File: src/rtl/barrett_reduce_pipe.sv
// Three-stage pipelined Barrett reducer: dout_r = din_a mod Q for a 2K-bit operand.
// The sideband tag follows its operand, and one global advance signal stalls every stage together.
module barrett_reduce_pipe #(
  parameter int Q     = 2027,
  parameter int K     = 11,
  parameter int TAG_W = 4
) (
  input  logic             clk,
  input  logic             rst_n,
  input  logic             in_valid,
  output logic             in_ready,
  input  logic [2*K-1:0]   din_a,
  input  logic [TAG_W-1:0] in_tag,
  output logic             out_valid,
  input  logic             out_ready,
  output logic [K-1:0]     dout_r,
  output logic [TAG_W-1:0] out_tag
);

  localparam int AW = 2 * K;
  localparam int RW = K + 2;
  localparam logic [AW:0] TWO_2K = {1'b1, {AW{1'b0}}};
  localparam logic [AW:0] MU     = TWO_2K / (AW+1)'(Q);

  if (!((Q > (1 << (K - 1))) && (Q < (1 << K)))) begin : g_bad_modulus
    $error("barrett_reduce_pipe: Q must satisfy 2^(K-1) < Q < 2^K");
  end

  // Each call removes at most one multiple of Q.
  // Three cascaded calls clear the r < 4Q slack left by the quotient estimate.
  function automatic logic [RW-1:0] cond_sub(input logic [RW-1:0] r);
    return (r >= RW'(Q)) ? (r - RW'(Q)) : r;
  endfunction

  logic             adv;
  logic             vld_p0, vld_p1, vld_p2;
  logic [AW-1:0]    a_p0;
  logic [TAG_W-1:0] tag_p0, tag_p1;
  logic [AW:0]      prod_p0;
  logic [RW-1:0]    rem_p1;

  logic [K:0]       quot;
  logic [AW:0]      tq;
  logic [RW-1:0]    rem_next;

  assign adv       = !vld_p2 || out_ready;
  assign in_ready  = adv;
  assign out_valid = vld_p2;

  // The true remainder fits in RW bits, so a truncated subtraction gives the exact result.
  assign quot     = (K+1)'(prod_p0 >> K);
  assign tq       = (AW+1)'(quot) * (AW+1)'(Q);
  assign rem_next = RW'(a_p0) - RW'(tq);

  always_ff @(posedge clk or negedge rst_n) begin
    if (!rst_n) begin
      vld_p0  <= 1'b0;
      vld_p1  <= 1'b0;
      vld_p2  <= 1'b0;
      a_p0    <= '0;
      tag_p0  <= '0;
      prod_p0 <= '0;
      tag_p1  <= '0;
      rem_p1  <= '0;
      dout_r  <= '0;
      out_tag <= '0;
    end else if (adv) begin
      // p0: capture the operand and the high-half times MU product
      vld_p0 <= in_valid;
      if (in_valid) begin
        a_p0    <= din_a;
        tag_p0  <= in_tag;
        prod_p0 <= (AW+1)'(din_a >> K) * MU;
      end
      // p1: coarse remainder a - t*Q, which lies in [0, 4Q)
      vld_p1 <= vld_p0;
      if (vld_p0) begin
        tag_p1 <= tag_p0;
        rem_p1 <= rem_next;
      end
      // p2: final correction into [0, Q-1]
      vld_p2 <= vld_p1;
      if (vld_p1) begin
        dout_r  <= K'(cond_sub(cond_sub(cond_sub(rem_p1))));
        out_tag <= tag_p1;
      end
    end
  end

endmodule
File: config.mk
export PLATFORM = asap7
export DESIGN_NAME = barrett_reduce_pipe
export DESIGN_NICKNAME = d
export VERILOG_FILES = /design/src/rtl/barrett_reduce_pipe.sv
export SDC_FILE = /design/constraint.sdc
export NUM_CORES = 1
export LEC_CHECK = 0
export BUFFER_PORTS_ARGS = -buffer_cell BUFx2_ASAP7_75t_R
export CAP_MARGIN = 20
export CORE_MARGIN = 0.75
export CORE_UTILIZATION = 50
export CORNER = BC
export DETAILED_ROUTE_END_ITERATION = 12
export PLACE_DENSITY = 0.7
export SYNTH_ARGS = -nofsm -noshare
export SYNTH_HDL_FRONTEND = slang
export SYNTH_SLANG_ARGS = --single-unit
File: constraint.sdc
# times in ps, capacitances in fF
create_clock -name clk -period 587 [get_ports clk]
set_input_delay 58.7 -clock clk [delete_from_list [all_inputs] [get_ports clk]]
set_output_delay 58.7 -clock clk [all_outputs]
set_load 1 [all_outputs]
### Yosys cells after proc, flatten, opt, wreduce, memory -nomap -nowiden

Cells that the tools add are included.

* register bits after elaboration: 75
* output and inout port bits: 17
* word-level logic and storage cells: 27

* multipliers: 2
* magnitude comparators: 3
* reductions and logical operators: 5
* muxes and demuxes: 3
* add/sub/neg operators: 4

Operators with widths (number)
* >= comparator 13 x 11 -> 1 bit (second input constant): 3
* two-way mux 13 bit: 2
* subtractor 13 x 11 -> 13 bit (second input constant): 2
* multiplier 11 x 12 -> 23 bit (second input constant): 1
* multiplier 12 x 11 -> 13 bit (second input constant): 1
* subtractor 13 bit: 1
* two-way mux 11 bit: 1
* subtractor 11 bit (second input constant): 1
* AND reduction 2 bit: 3
* zero test 1 bit: 1
* logical OR 1 bit: 1

### Logic depth before layout (Yosys ltp)

Gate-level depths: netlist (run 1).

* word-level depth: 6
* depth in mapped cells: 18
* depth with buffers taken out: 18

### Least setup slack after synthesis (run 1)

Ideal clock, no wire load.

* kind: register -> register
* from: reg prod_p0[13]
* to: reg rem_p1[12]
* buffers on the path: 0
* slack: 91.1 ps
* period minus slack after synthesis: 495.9 ps
* setup time: 14.8 ps
* cell stages (with the launch flop): 12
* arrival: 481.1 ps
* path through: DFFASRHQNx1 FAx1 FAx1 INVx1 FAx1 FAx1 INVx1 FAx1 MAJx2 MAJx2 XNOR2x2 AO21x1

* word-level cells in the longest chain between the ends: 2

Ends and longest elaborated chain
* start: declaration: line 39 `logic [AW:0] prod_p0;`
* start signal: assignment: line 73 `prod_p0 <= (AW+1)'(din_a >> K) * MU;`
* multiplier 12 x 11 -> 13 bit: line 52 `assign tq = (AW+1)'(quot) * (AW+1)'(Q);`
* subtractor 13 bit: line 53 `assign rem_next = RW'(a_p0) - RW'(tq);`
* end signal: assignment: line 79 `rem_p1 <= rem_next;`
* end: declaration: line 40 `logic [RW-1:0] rem_p1;`

No other way between the ends.
A chain may end at the register's enable or synchronous reset.

### Worst setup path in the final report (run 1)

* from: reg prod_p0[15]
* to: reg rem_p1[11]

Same word-level chain as after synthesis.

==> impl_results.md, run 1 <==
- RD Place Congestion: ~0.57
- Relative max-transition margin: a little under three fifths
- Top fanout value on the critical path: 8
- Placed wire-length estimate after detailed placement: between 1 and 1.5 mm
- Post-route non-filler standard cell count: 951
- End of the worst register-to-register path: rem_p1[11]
- Tcrit/Tclk final: between 80% and 90%
- Async set or reset register ratio after synthesis: 100%
- Drt first pass iters: 4
- Post-CTS sizing: 0
- Detailed-routed wire length on M4: about 120 um
- Vias post-DR: between 6k and 7k
- Number of antenna repair diodes: 0
- Clock tree from TritonCTS: done
- Final design area excluding fillers: approximately 110 sq um
- Average detailed-routed wire length per instance: approximately 1.8 um
- Slew at the pin with the worst max-slew slack: approximately 140 ps
- Cell with the largest stage delay on the worst path: DFFASRHQNx1
- Clock Path Buffers: 2
- Area Growth Syn to Fin: 8.20%
- Number of buffers inserted by post-CTS setup repair: 0
- Die ar.: between 200 and 250 sq um
- Final critical-path required period: ~510 ps
- CP delay by family, top: adder cells
- Post-detailed-routing wire length: 1.69 mm
- Final-report max-slew violation count: 0
- Share of final-layout standard cells stronger than drive strength 1: about two fifths
- Register bit total from synthesis: between 60 and 70
- Nature of the critical path startpoint: flip-flop
- Number of DRC violations after detailed-routing iteration 0: 159
- Crit-path most repeated cell: MAJx2
- Hold buffer count at CTS: 0
- Outcome: completed
- Fin Hold WS: roughly 14 ps
- # fillers: 1,069
- Number of antenna-violating nets in the routed design: 0
- Number of clock sinks: 64
- Worst Setup Path Type: flip-flop to flip-flop
- Summed negative setup slack over all endpoints: 0 ps
- Kind of end point of the critical path: flip-flop
- Std-Cell Core Area: around 200 sq um
- Final hold viol count: 0
- Total clock buffers created by CTS: 9
- All-layer global routing usage: under 10%
- DRC Markers: 0
- Max_cap viols: 0
- # rows: 52
- M2 routed wirelength after detailed routing: about 650 um
- Input/output buffers: 46
- Number of instances in the synthesized netlist: around 760
- Wire length on M3: between 800 and 900 um
- Clock slew at the register clock pins of the worst setup and hold paths: between 15 and 20 ps
- Setup repair after global routing missed its margin: no
- DR vias/cell: just under 7
- Height of the die: ~16 um
- Number of nets at the end of the flow: roughly 920
- Top flip-flop cell by instance count after synthesis: DFFASRHQNx1
- Final Skew: 3.17 ps
- Worst Reg2Reg Path Length in Cells: 15
- # IOs: 47
- Total number of H-tree levels: 3
- Cell variety after synth: 43
- CP arrival: between 500 and 600 ps
- Number of cells in the design after placement: 936
- Width of the die: between 15 and 20 um
- Startpoint of the worst-slack reg-to-reg timing path: prod_p0[15]
- Combined area of all synthesized cells: 99.8 sq um
- Share of synthesized area occupied by flip-flops and latches: approximately 24%
- Mapped Avg Cell Area: 0.132 sq um
- Global-route wire length before repair: 2.84 mm
- Clock latency reported for the late side of the worst-skew pair: 48 ps
- Series of cell instances along the critical path: FAx1 -> XNOR2x2 -> XNOR2x2 -> FAx1 -> FAx1 -> INVx1 -> MAJx2 -> MAJx2 -> MAJx2 -> INVx1 -> MAJx2 -> MAJx2 -> MAJx2 -> XNOR2x2 -> OA21x2
- Count of endpoints failing setup in the final report: 0
- Warning count from the yosys run: 1
- Via count of the first global-routing pass: just over 6k
- Reg2Reg Setup Slack: between 70 and 80 ps
- Initial standard-cell utilization of the core: 50.4%
- Largest net degree at the start of global routing: 53
- Sum of buffers and inverters on the critical path: 2
- Required time of the worst setup path: slightly above 600 ps
- CTS root buf: BUFx4
- Final global-route overflow total: 0
- Upper clock frequency limit: around 2000 MHz
- CP peak stage delay: ~80 ps
- Path category of the worst min-delay check: primary input to asynchronous set/reset pin
- Post-Place Cell Area: around 110 sq um
-- synth_stat cells, types with 5 or more instances --
| cell type | n | area [sq um] |
|---|---|---|
| OA211x2 | 14 | 1.63 |
| OA21x2 | 45 | 4.59 |
| DFFASRHQNx1 | 64 | 24.3 |
| NAND2x1 | 53 | 4.64 |
| BUFx2 | 32 | 2.33 |
| XOR2x2 | 22 | 3.53 |
| MAJx2 | 20 | 2.62 |
| FAx1 | 46 | 9.39 |
| AND3x1 | 21 | 1.84 |
| NOR2x1 | 34 | 2.97 |
| AO21x1 | 66 | 5.77 |
| OR2x2 | 21 | 1.84 |
| XNOR2x2 | 75 | 12.0 |
| AOI21x1 | 15 | 1.75 |
| OR4x1 | 5 | 0.510 |
| AO32x1 | 7 | 0.816 |
| OR3x1 | 18 | 1.57 |
| OAI21x1 | 18 | 2.10 |
| AO31x2 | 6 | 1.40 |
| AOI211x1 | 6 | 1.05 |
| INVx1 | 85 | 3.72 |
| AND2x2 | 42 | 3.67 |
-- sequential cells by signal, indices dropped and copies added (netlist names) --
| signal | flops |
|---|---|
| prod_p0 | 13 |
| vld_p0 | 1 |
| out_valid | 1 |
| vld_p1 | 1 |
| dout_r | 11 |
| rem_p1 | 13 |
| out_tag | 4 |
| tag_p1 | 4 |
| tag_p0 | 4 |
| a_p0 | 12 |
-- worst max-delay path by stage --
stage | from | to | slack [ps] | cells after the start
after floorplan | prod_p0[13] | rem_p1[12] | 91 | 11
after global placement | prod_p0[15] | rem_p1[11] | 83 | 15
after detailed placement | prod_p0[15] | rem_p1[11] | 76 | 15
after CTS | prod_p0[15] | rem_p1[11] | 73 | 15
after global routing | prod_p0[15] | rem_p1[11] | 56 | 15
final | prod_p0[15] | rem_p1[11] | 73 | 15
-- cell usage in the layout (no fill, tap or decap), drive strengths merged, types with 4 or more instances in the layout --
master     synthesis  layout
BUF               38      62
AND3              22      22
FA                46      46
AO31               6       6
OR2               21      21
NAND2             53      53
TIEHI              1      64
OR3               19      19
AND2              42      42
AND4               5       5
AO32               7       7
OA211             14      14
XNOR2             78      78
OAI21             18      18
OR4                5       5
INV               85      89
AOI211             6       6
AO21              70      70
MAJ               20      20
DFFASRHQN         64      64
XOR2              22      22
NOR2              34      34
AOI21             15      15
AO22               4       4
OA21              45      45
-- routing by layer --
metal	GRT usage (%)	vias to the layer above	part of all wire, %
M7	0	-	0
M6	0	0	0
M5	1.30	0	1.4
M4	1.94	27	6.8
M3	18.7	255	53
M2	20.6	3666	39
M1	-	2508	-
-- logic make-up (layout without fill, tap and decap cells) --
logic type | after synthesis | in the layout | synth area share [%]
AO/OA/AOI/OAI | 196 | 196 | 22.0
other | 1 | 64 | 0.0438
buffers and inverters | 123 | 151 | 6.80
XOR/XNOR | 100 | 100 | 16.1
flip-flops | 64 | 64 | 24.3
adder cells (fa/ha/maj) | 66 | 66 | 12.0
AND/OR/NAND/NOR | 206 | 206 | 18.7
-- through the flow --
stage	util, %	setup slack [ps]
after floorplan	-	91.1
after global placement	53.7	83.2
after detailed placement	53.7	75.6
after CTS	54.6	73.4
after global routing	54.6	55.7
final	54.6	72.7
-- area by class of cell --
class | count | area (sq um) | share of cell area (%)
tie | 64 | 2.80 | 2.59
clock buffer | 11 | 1.33 | 1.23
multi-input combinational | 568 | 68.7 | 63.6
sequential | 64 | 24.3 | 22.5
timing repair buffer | 51 | 3.79 | 3.51
clock inverter | 4 | 0.335 | 0.311
tap | 104 | 3.03 | 2.81
inverter | 85 | 3.72 | 3.44
Power of run 1 is not shown: default switching activity piles up to over one toggle a cycle in this logic, so the estimate is an artifact.
==> run 2: changes to the inputs <==
--- a/config.mk
+++ b/config.mk
@@ -10,7 +10,9 @@
 export CORE_MARGIN = 0.75
 export CORE_UTILIZATION = 50
 export CORNER = BC
+export CTS_BUF_LIST = BUFx16f_ASAP7_75t_R
 export DETAILED_ROUTE_END_ITERATION = 12
+export MAX_ROUTING_LAYER = M5
 export PLACE_DENSITY = 0.7
 export SYNTH_ARGS = -nofsm -noshare
 export SYNTH_HDL_FRONTEND = slang
==> run 2 against run 1 <==
  * Non-clock buffer count is 1 lower
  * Maximum frequency fell by 0.13%
  * Clock skew is 0.39 ps higher
  * Utilization grew 0.80 points
  * Routed wire length grew 0.41%
==> impl_results.md, run 2 (synthesis gave the netlist of run 1 again) <==
- DR vias/cell: 6.82 (was 6.79)
- Height of the die: 15.6 um (unchanged)
- Vias post-DR: 6,480 (was 6,456)
- Path category of the worst min-delay check: primary input to asynchronous set/reset pin (unchanged)
- Cell with the largest stage delay on the worst path: DFFASRHQNx1 (unchanged)
- Clock slew at the register clock pins of the worst setup and hold paths: 9 ps (was 17 ps)
- Critical path capture point: rem_p1[11] (unchanged)
- Fin Hold WS: 26.7 ps (was 14.0 ps)
- # fillers: 1,098 (was 1,069)
- Average detailed-routed wire length per instance: 1.79 um (was 1.78 um)
- End of the worst register-to-register path: rem_p1[11] (unchanged)
- Input/output buffers: 46 (unchanged)
- Width of the die: 15.6 um (unchanged)
- Series of cell instances along the critical path: FAx1 -> XNOR2x2 -> XNOR2x2 -> FAx1 -> FAx1 -> INVx1 -> MAJx2 -> MAJx2 -> MAJx2 -> INVx1 -> MAJx2 -> MAJx2 -> MAJx2 -> XNOR2x2 -> OA21x2 (unchanged)
- Clock latency reported for the late side of the worst-skew pair: 38 ps (was 48 ps)
- Most common library cell in the layout ignoring fill and taps: INVx1 (unchanged)
- Highest-count cells in the layout ignoring fill and taps: INVx1, XNOR2x2, AO21x1 (unchanged)
- Startpoint of the worst-slack reg-to-reg timing path: prod_p0[14] (was prod_p0[15])
- RD Place Congestion: 0.623 (was 0.571)
- Outcome: completed (unchanged)
- Number of clock sinks: 64 (unchanged)
- Max_cap viols: 0 (unchanged)
- # IOs: 47 (unchanged)
- Worst Setup Path Type: flip-flop to flip-flop (unchanged)
- Number of DRC violations after detailed-routing iteration 0: 171 (was 159)
- Tcrit/Tclk final: 87.7% (was 87.6%)
- Reg2Reg Setup Slack: 72 ps (was 73 ps)
- Summed negative setup slack over all endpoints: 0 ps (unchanged)
- Total number of H-tree levels: 3 (unchanged)
- All-layer global routing usage: 11.6% (was 8.78%)
- Upper clock frequency limit: 1940 MHz (about the same)
- Hold buffer count at CTS: 0 (unchanged)
- Final Skew: 3.56 ps (was 3.17 ps)
- Multi-input combinational cell area: 68.7 sq um (unchanged)
- Count of endpoints failing setup in the final report: 0 (unchanged)
- Top fanout value on the critical path: 9 (was 8)
- Required time of the worst setup path: 610 ps (was 622 ps)
- Leading registers by flop count: prod_p0 x13, rem_p1 x13, a_p0 x12 (unchanged)
- Largest net degree at the start of global routing: 50 (was 53)
- Die ar.: 244 sq um (unchanged)
- Relative max-transition margin: 54.7% (was 55.1%)
- CP arrival: 538 ps (was 549 ps)
- Number of antenna-violating nets in the routed design: 0 (unchanged)
- CTS root buf: BUFx16f (was BUFx4)
- Post-CTS sizing: 0 (unchanged)
- Number of buffers inserted by post-CTS setup repair: 0 (unchanged)
- Final-report max-slew violation count: 0 (unchanged)
- Total clock buffers created by CTS: 9 (unchanged)
- Kind of end point of the critical path: flip-flop (unchanged)
- Register area: 24.3 sq um (unchanged)
- Std-Cell Core Area: 198 sq um (unchanged)
- Final global-route overflow total: 0 (unchanged)
- Crit-path most repeated cell: MAJx2 (unchanged)
- Final critical-path required period: 515 ps (was 514 ps)
- Launching instance or port of the critical path: prod_p0[14] (was prod_p0[15])
- Drt first pass iters: 4 (unchanged)
- Final hold viol count: 0 (unchanged)
- Slew at the pin with the worst max-slew slack: 145 ps (was 144 ps)
- Placed wire-length estimate after detailed placement: 1.38 mm (about the same)
- Clock tree from TritonCTS: done (unchanged)
- Worst Reg2Reg Path Length in Cells: 15 (unchanged)
- Setup repair after global routing missed its margin: no (unchanged)
- DRC Markers: 0 (unchanged)
- # rows: 52 (unchanged)
- Via count of the first global-routing pass: 6,084 (was 6,067)
- CP peak stage delay: 80 ps (about the same)
- Nature of the critical path startpoint: flip-flop (unchanged)
- Number of nets at the end of the flow: 918 (was 919)
- Share of final-layout standard cells stronger than drive strength 1: 38.2% (was 38.3%)
- Number of antenna repair diodes: 0 (unchanged)
- Area Growth Syn to Fin: 9.78% (was 8.20%)
- Post-detailed-routing wire length: 1.70 mm (was 1.69 mm)
- Global-route wire length before repair: 2.88 mm (was 2.84 mm)
- Initial standard-cell utilization of the core: 50.4% (unchanged)
- Clock Path Buffers: 2 (unchanged)
==> run 2: cell count changes in the layout (fill, tap and decap cells not counted), sizes merged <==
cell	delta
BUF	-3
INV	+2
==> run 2: how the worst min path moves through the flow <==
stage / start / end / depth (start not counted)
after global routing: rst_n / a_p0[8] / 1
after global placement: tag_p1[2] / tag_p1[2] / 1
after CTS: rst_n / a_p0[8] / 1
after detailed placement: tag_p1[2] / tag_p1[2] / 1
final: rst_n / a_p0[8] / 1
after floorplan: tag_p1[0] / tag_p1[0] / 1
==> run 2: worst max-delay path, delay by kind of cell (launching register included) <==
kind / cells / cell delay [ps]
AO/OA/AOI/OAI: 1 / 15
XOR/XNOR: 3 / 76
adder cells (fa/ha/maj): 9 / 306
buffers and inverters: 2 / 21
flip-flops: 1 / 80
==> run 2: metrics by stage <==
stage / setup WS (ps) / cells / util, % / area [sq um]
after floorplan: 91.1 / 819 / - / 103
after CTS: 71.4 / 950 / 55.3 / 110
after detailed placement: 73.2 / 935 / 53.7 / 106
after global placement: 79.0 / 935 / 53.7 / 106
final: 72.1 / 950 / 55.3 / 110
after global routing: 53.8 / 950 / 55.3 / 110
==> run 2: layout make-up <==
type / instances / share of cell area (%)
multi-input combinational: 568 / 62.7
sequential: 64 / 22.2
inverter: 85 / 3.39
timing repair buffer: 50 / 3.38
tap: 104 / 2.77
clock buffer: 9 / 2.64
tie: 64 / 2.56
clock inverter: 6 / 0.399
==> run 2: per-layer routing <==
metal / track usage [%] / vias to the layer above / wire (um)
M7: - / - / 0
M6: - / 0 / 0
M5: 1.55 / 0 / 25
M4: 2.04 / 30 / 110
M3: 19.0 / 253 / 906
M2: 20.7 / 3693 / 655
M1: - / 2504 / -
Power of run 2 is left out for the same reason.
==> run 3: changes to the inputs <==
--- a/config.mk
+++ b/config.mk
@@ -14,6 +14,7 @@
 export DETAILED_ROUTE_END_ITERATION = 12
 export MAX_ROUTING_LAYER = M5
 export PLACE_DENSITY = 0.7
+export SKIP_LAST_GASP = 1
 export SYNTH_ARGS = -nofsm -noshare
 export SYNTH_HDL_FRONTEND = slang
 export SYNTH_SLANG_ARGS = --single-unit
==> constraint.sdc (replaced) <==
# times in ps, capacitances in fF
create_clock -name clk -period 550 [get_ports clk]
set_input_delay 55 -clock clk [delete_from_list [all_inputs] [get_ports clk]]
set_output_delay 55 -clock clk [all_outputs]
set_load 1 [all_outputs]
==> run 3 against run 2 <==
  * Cell count up 0.32%
  * Utilization up 0.26 points
  * Maximum frequency decreased by 0.91%
  * Critical endpoint is now rem_p1[12]
  * Flip-flop and latch count unchanged
  * Highest routed layer unchanged
  * Routed wire length increased by 0.53%
  * Clock skew down 0.45 ps
  * Largest cell class unchanged
  * Non-clock buffer count increased by 2
==> impl_results.md, run 3 (synthesis gave the netlist of run 1 again) <==
- CP delay by family, top: adder cells (unchanged)
- Die ar.: 244 sq um (unchanged)
- Hold buffer count at CTS: 0 (unchanged)
- DRC Markers: 0 (unchanged)
- Number of nets at the end of the flow: 920 (was 918)
- Clock Path Buffers: 2 (unchanged)
- Count of endpoints failing setup in the final report: 0 (unchanged)
- Final hold viol count: 0 (unchanged)
- Placed wire-length estimate after detailed placement: 1.37 mm (was 1.38 mm)
- Total clock buffers created by CTS: 9 (unchanged)
- Final Skew: 3.11 ps (was 3.56 ps)
- Vias post-DR: 6,468 (was 6,480)
- Total number of H-tree levels: 3 (unchanged)
- Number of DRC violations after detailed-routing iteration 0: 213 (was 171)
- Number of antenna-violating nets in the routed design: 0 (unchanged)
- Nature of the critical path startpoint: flip-flop (unchanged)
- Number of clock sinks: 64 (unchanged)
- Average detailed-routed wire length per instance: 1.79 um (about the same)
- Kind of end point of the critical path: flip-flop (unchanged)
- Worst Setup Path Type: flip-flop to flip-flop (unchanged)
- Path category of the worst min-delay check: primary input to flip-flop (was primary input to asynchronous set/reset pin)
- Summed negative setup slack over all endpoints: 0 ps (unchanged)
- Clock slew at the register clock pins of the worst setup and hold paths: 9 ps (about the same)
- Highest-count cells in the layout ignoring fill and taps: INVx1, XNOR2x2, AO21x1 (unchanged)
- Global-route wire length before repair: 2.86 mm (was 2.88 mm)
- CP peak stage delay: 95 ps (was 80 ps)
- Final global-route overflow total: 0 (unchanged)
- # rows: 52 (unchanged)
- All-layer global routing usage: 11.5% (was 11.6%)
- Largest net degree at the start of global routing: 65 (was 50)
- Tcrit/Tclk final: 94.5% (was 87.7%)
- Series of cell instances along the critical path: FAx1 -> FAx1 -> INVx1 -> FAx1 -> FAx1 -> INVx1 -> FAx1 -> MAJx2 -> MAJx2 -> XNOR2x2 -> AO21x1 (was FAx1 -> XNOR2x2 -> XNOR2x2 -> FAx1 -> FAx1 -> INVx1 -> MAJx2 -> MAJx2 -> MAJx2 -> INVx1 -> MAJx2 -> MAJx2 -> MAJx2 -> XNOR2x2 -> OA21x2)
- Clock tree from TritonCTS: done (unchanged)
- Area Growth Syn to Fin: 10.3% (was 9.78%)
- Input/output buffers: 46 (unchanged)
- Number of antenna repair diodes: 0 (unchanged)
- Wire length on M3: 905 um (was 906 um)
- Height of the die: 15.6 um (unchanged)
- # IOs: 47 (unchanged)
- Std-Cell Core Area: 198 sq um (unchanged)
- Outcome: completed (unchanged)
- Post-Place Cell Area: 106 sq um (about the same)
- Number of buffers inserted by post-CTS setup repair: 0 (unchanged)
- Relative max-transition margin: 20.6% (was 54.7%)
- Width of the die: 15.6 um (unchanged)
- Most common library cell in the layout ignoring fill and taps: INVx1 (unchanged)
- Final design area excluding fillers: 110 sq um (about the same)
- Clock latency reported for the late side of the worst-skew pair: 38 ps (about the same)
- Detailed-routed wire length on M4: 118 um (was 110 um)
- Required time of the worst setup path: 572 ps (was 610 ps)
- DR vias/cell: 6.79 (was 6.82)
- Post-CTS sizing: 0 (unchanged)
- Cell with the largest stage delay on the worst path: FAx1 (was DFFASRHQNx1)
- Upper clock frequency limit: 1920 MHz (was 1940 MHz)
- Setup repair after global routing missed its margin: no (unchanged)
- Sum of buffers and inverters on the critical path: 2 (unchanged)
- CP arrival: 542 ps (was 538 ps)
- Crit-path most repeated cell: FAx1 (was MAJx2)
- Top fanout value on the critical path: 7 (was 9)
- Post-detailed-routing wire length: 1.71 mm (was 1.70 mm)
- CTS root buf: BUFx16f (unchanged)
- M2 routed wirelength after detailed routing: 658 um (was 655 um)
- RD Place Congestion: 0.633 (was 0.623)
- Max_cap viols: 0 (unchanged)
- Slew at the pin with the worst max-slew slack: 254 ps (was 145 ps)
- Leading registers by flop count: prod_p0 x13, rem_p1 x13, a_p0 x12 (unchanged)
- Final-report max-slew violation count: 0 (unchanged)
- Initial standard-cell utilization of the core: 50.4% (unchanged)
- Share of final-layout standard cells stronger than drive strength 1: 38.4% (was 38.2%)
- Via count of the first global-routing pass: 6,077 (was 6,084)
- Final critical-path required period: 520 ps (was 515 ps)
- Drt first pass iters: 4 (unchanged)
run 3: stage by stage:
step           std cells  util, %  worst slack, ps  hold WS, ps
2_1_floorplan        819        -             54.1         38.1
3_3_place_gp         937     53.8             40.7         40.7
3_5_place_dp         937     53.8             31.9         41.1
4_1_cts              953     55.6             30.0         27.2
5_1_grt              953     55.6             7.39         29.1
6_report             953     55.6             30.4         29.8
run 3: final cells by class:
cell class / instances / area (sq um)
clock buffers: 9 / 2.89
clock inverters: 7 / 0.773
fillers: 1084 / 87.8
inverters: 85 / 3.72
multi-input cells: 568 / 68.7
flip-flops and latches: 64 / 24.3
well taps: 104 / 3.03
tie cells: 64 / 2.80
repair buffers: 52 / 3.88
run 3: per-layer routing:
metal / share of wire (%) / global-route usage [%] / vias to the layer above
M1: - / - / 2511
M2: 39 / 20.5 / 3670
M3: 53 / 19.1 / 264
M4: 6.9 / 1.84 / 23
M5: 1.4 / 1.50 / 0
M6: 0 / - / 0
M7: 0 / - / -
run 3: path summary, 6_finish.rpt:
check                       startpoint          to  slack, ps  cells past startpoint
max                        prod_p0[12]  rem_p1[12]         30                     11
min                          din_a[10]    a_p0[10]         30                      2
max reg2reg                prod_p0[12]  rem_p1[12]         30                     11
min reg2reg                  tag_p1[3]   tag_p1[3]         41                      1
max in group asynchronous        rst_n   dout_r[8]        437                      1
min in group asynchronous        rst_n     a_p0[7]         44                      1
Power of run 3 is left out for the same reason.
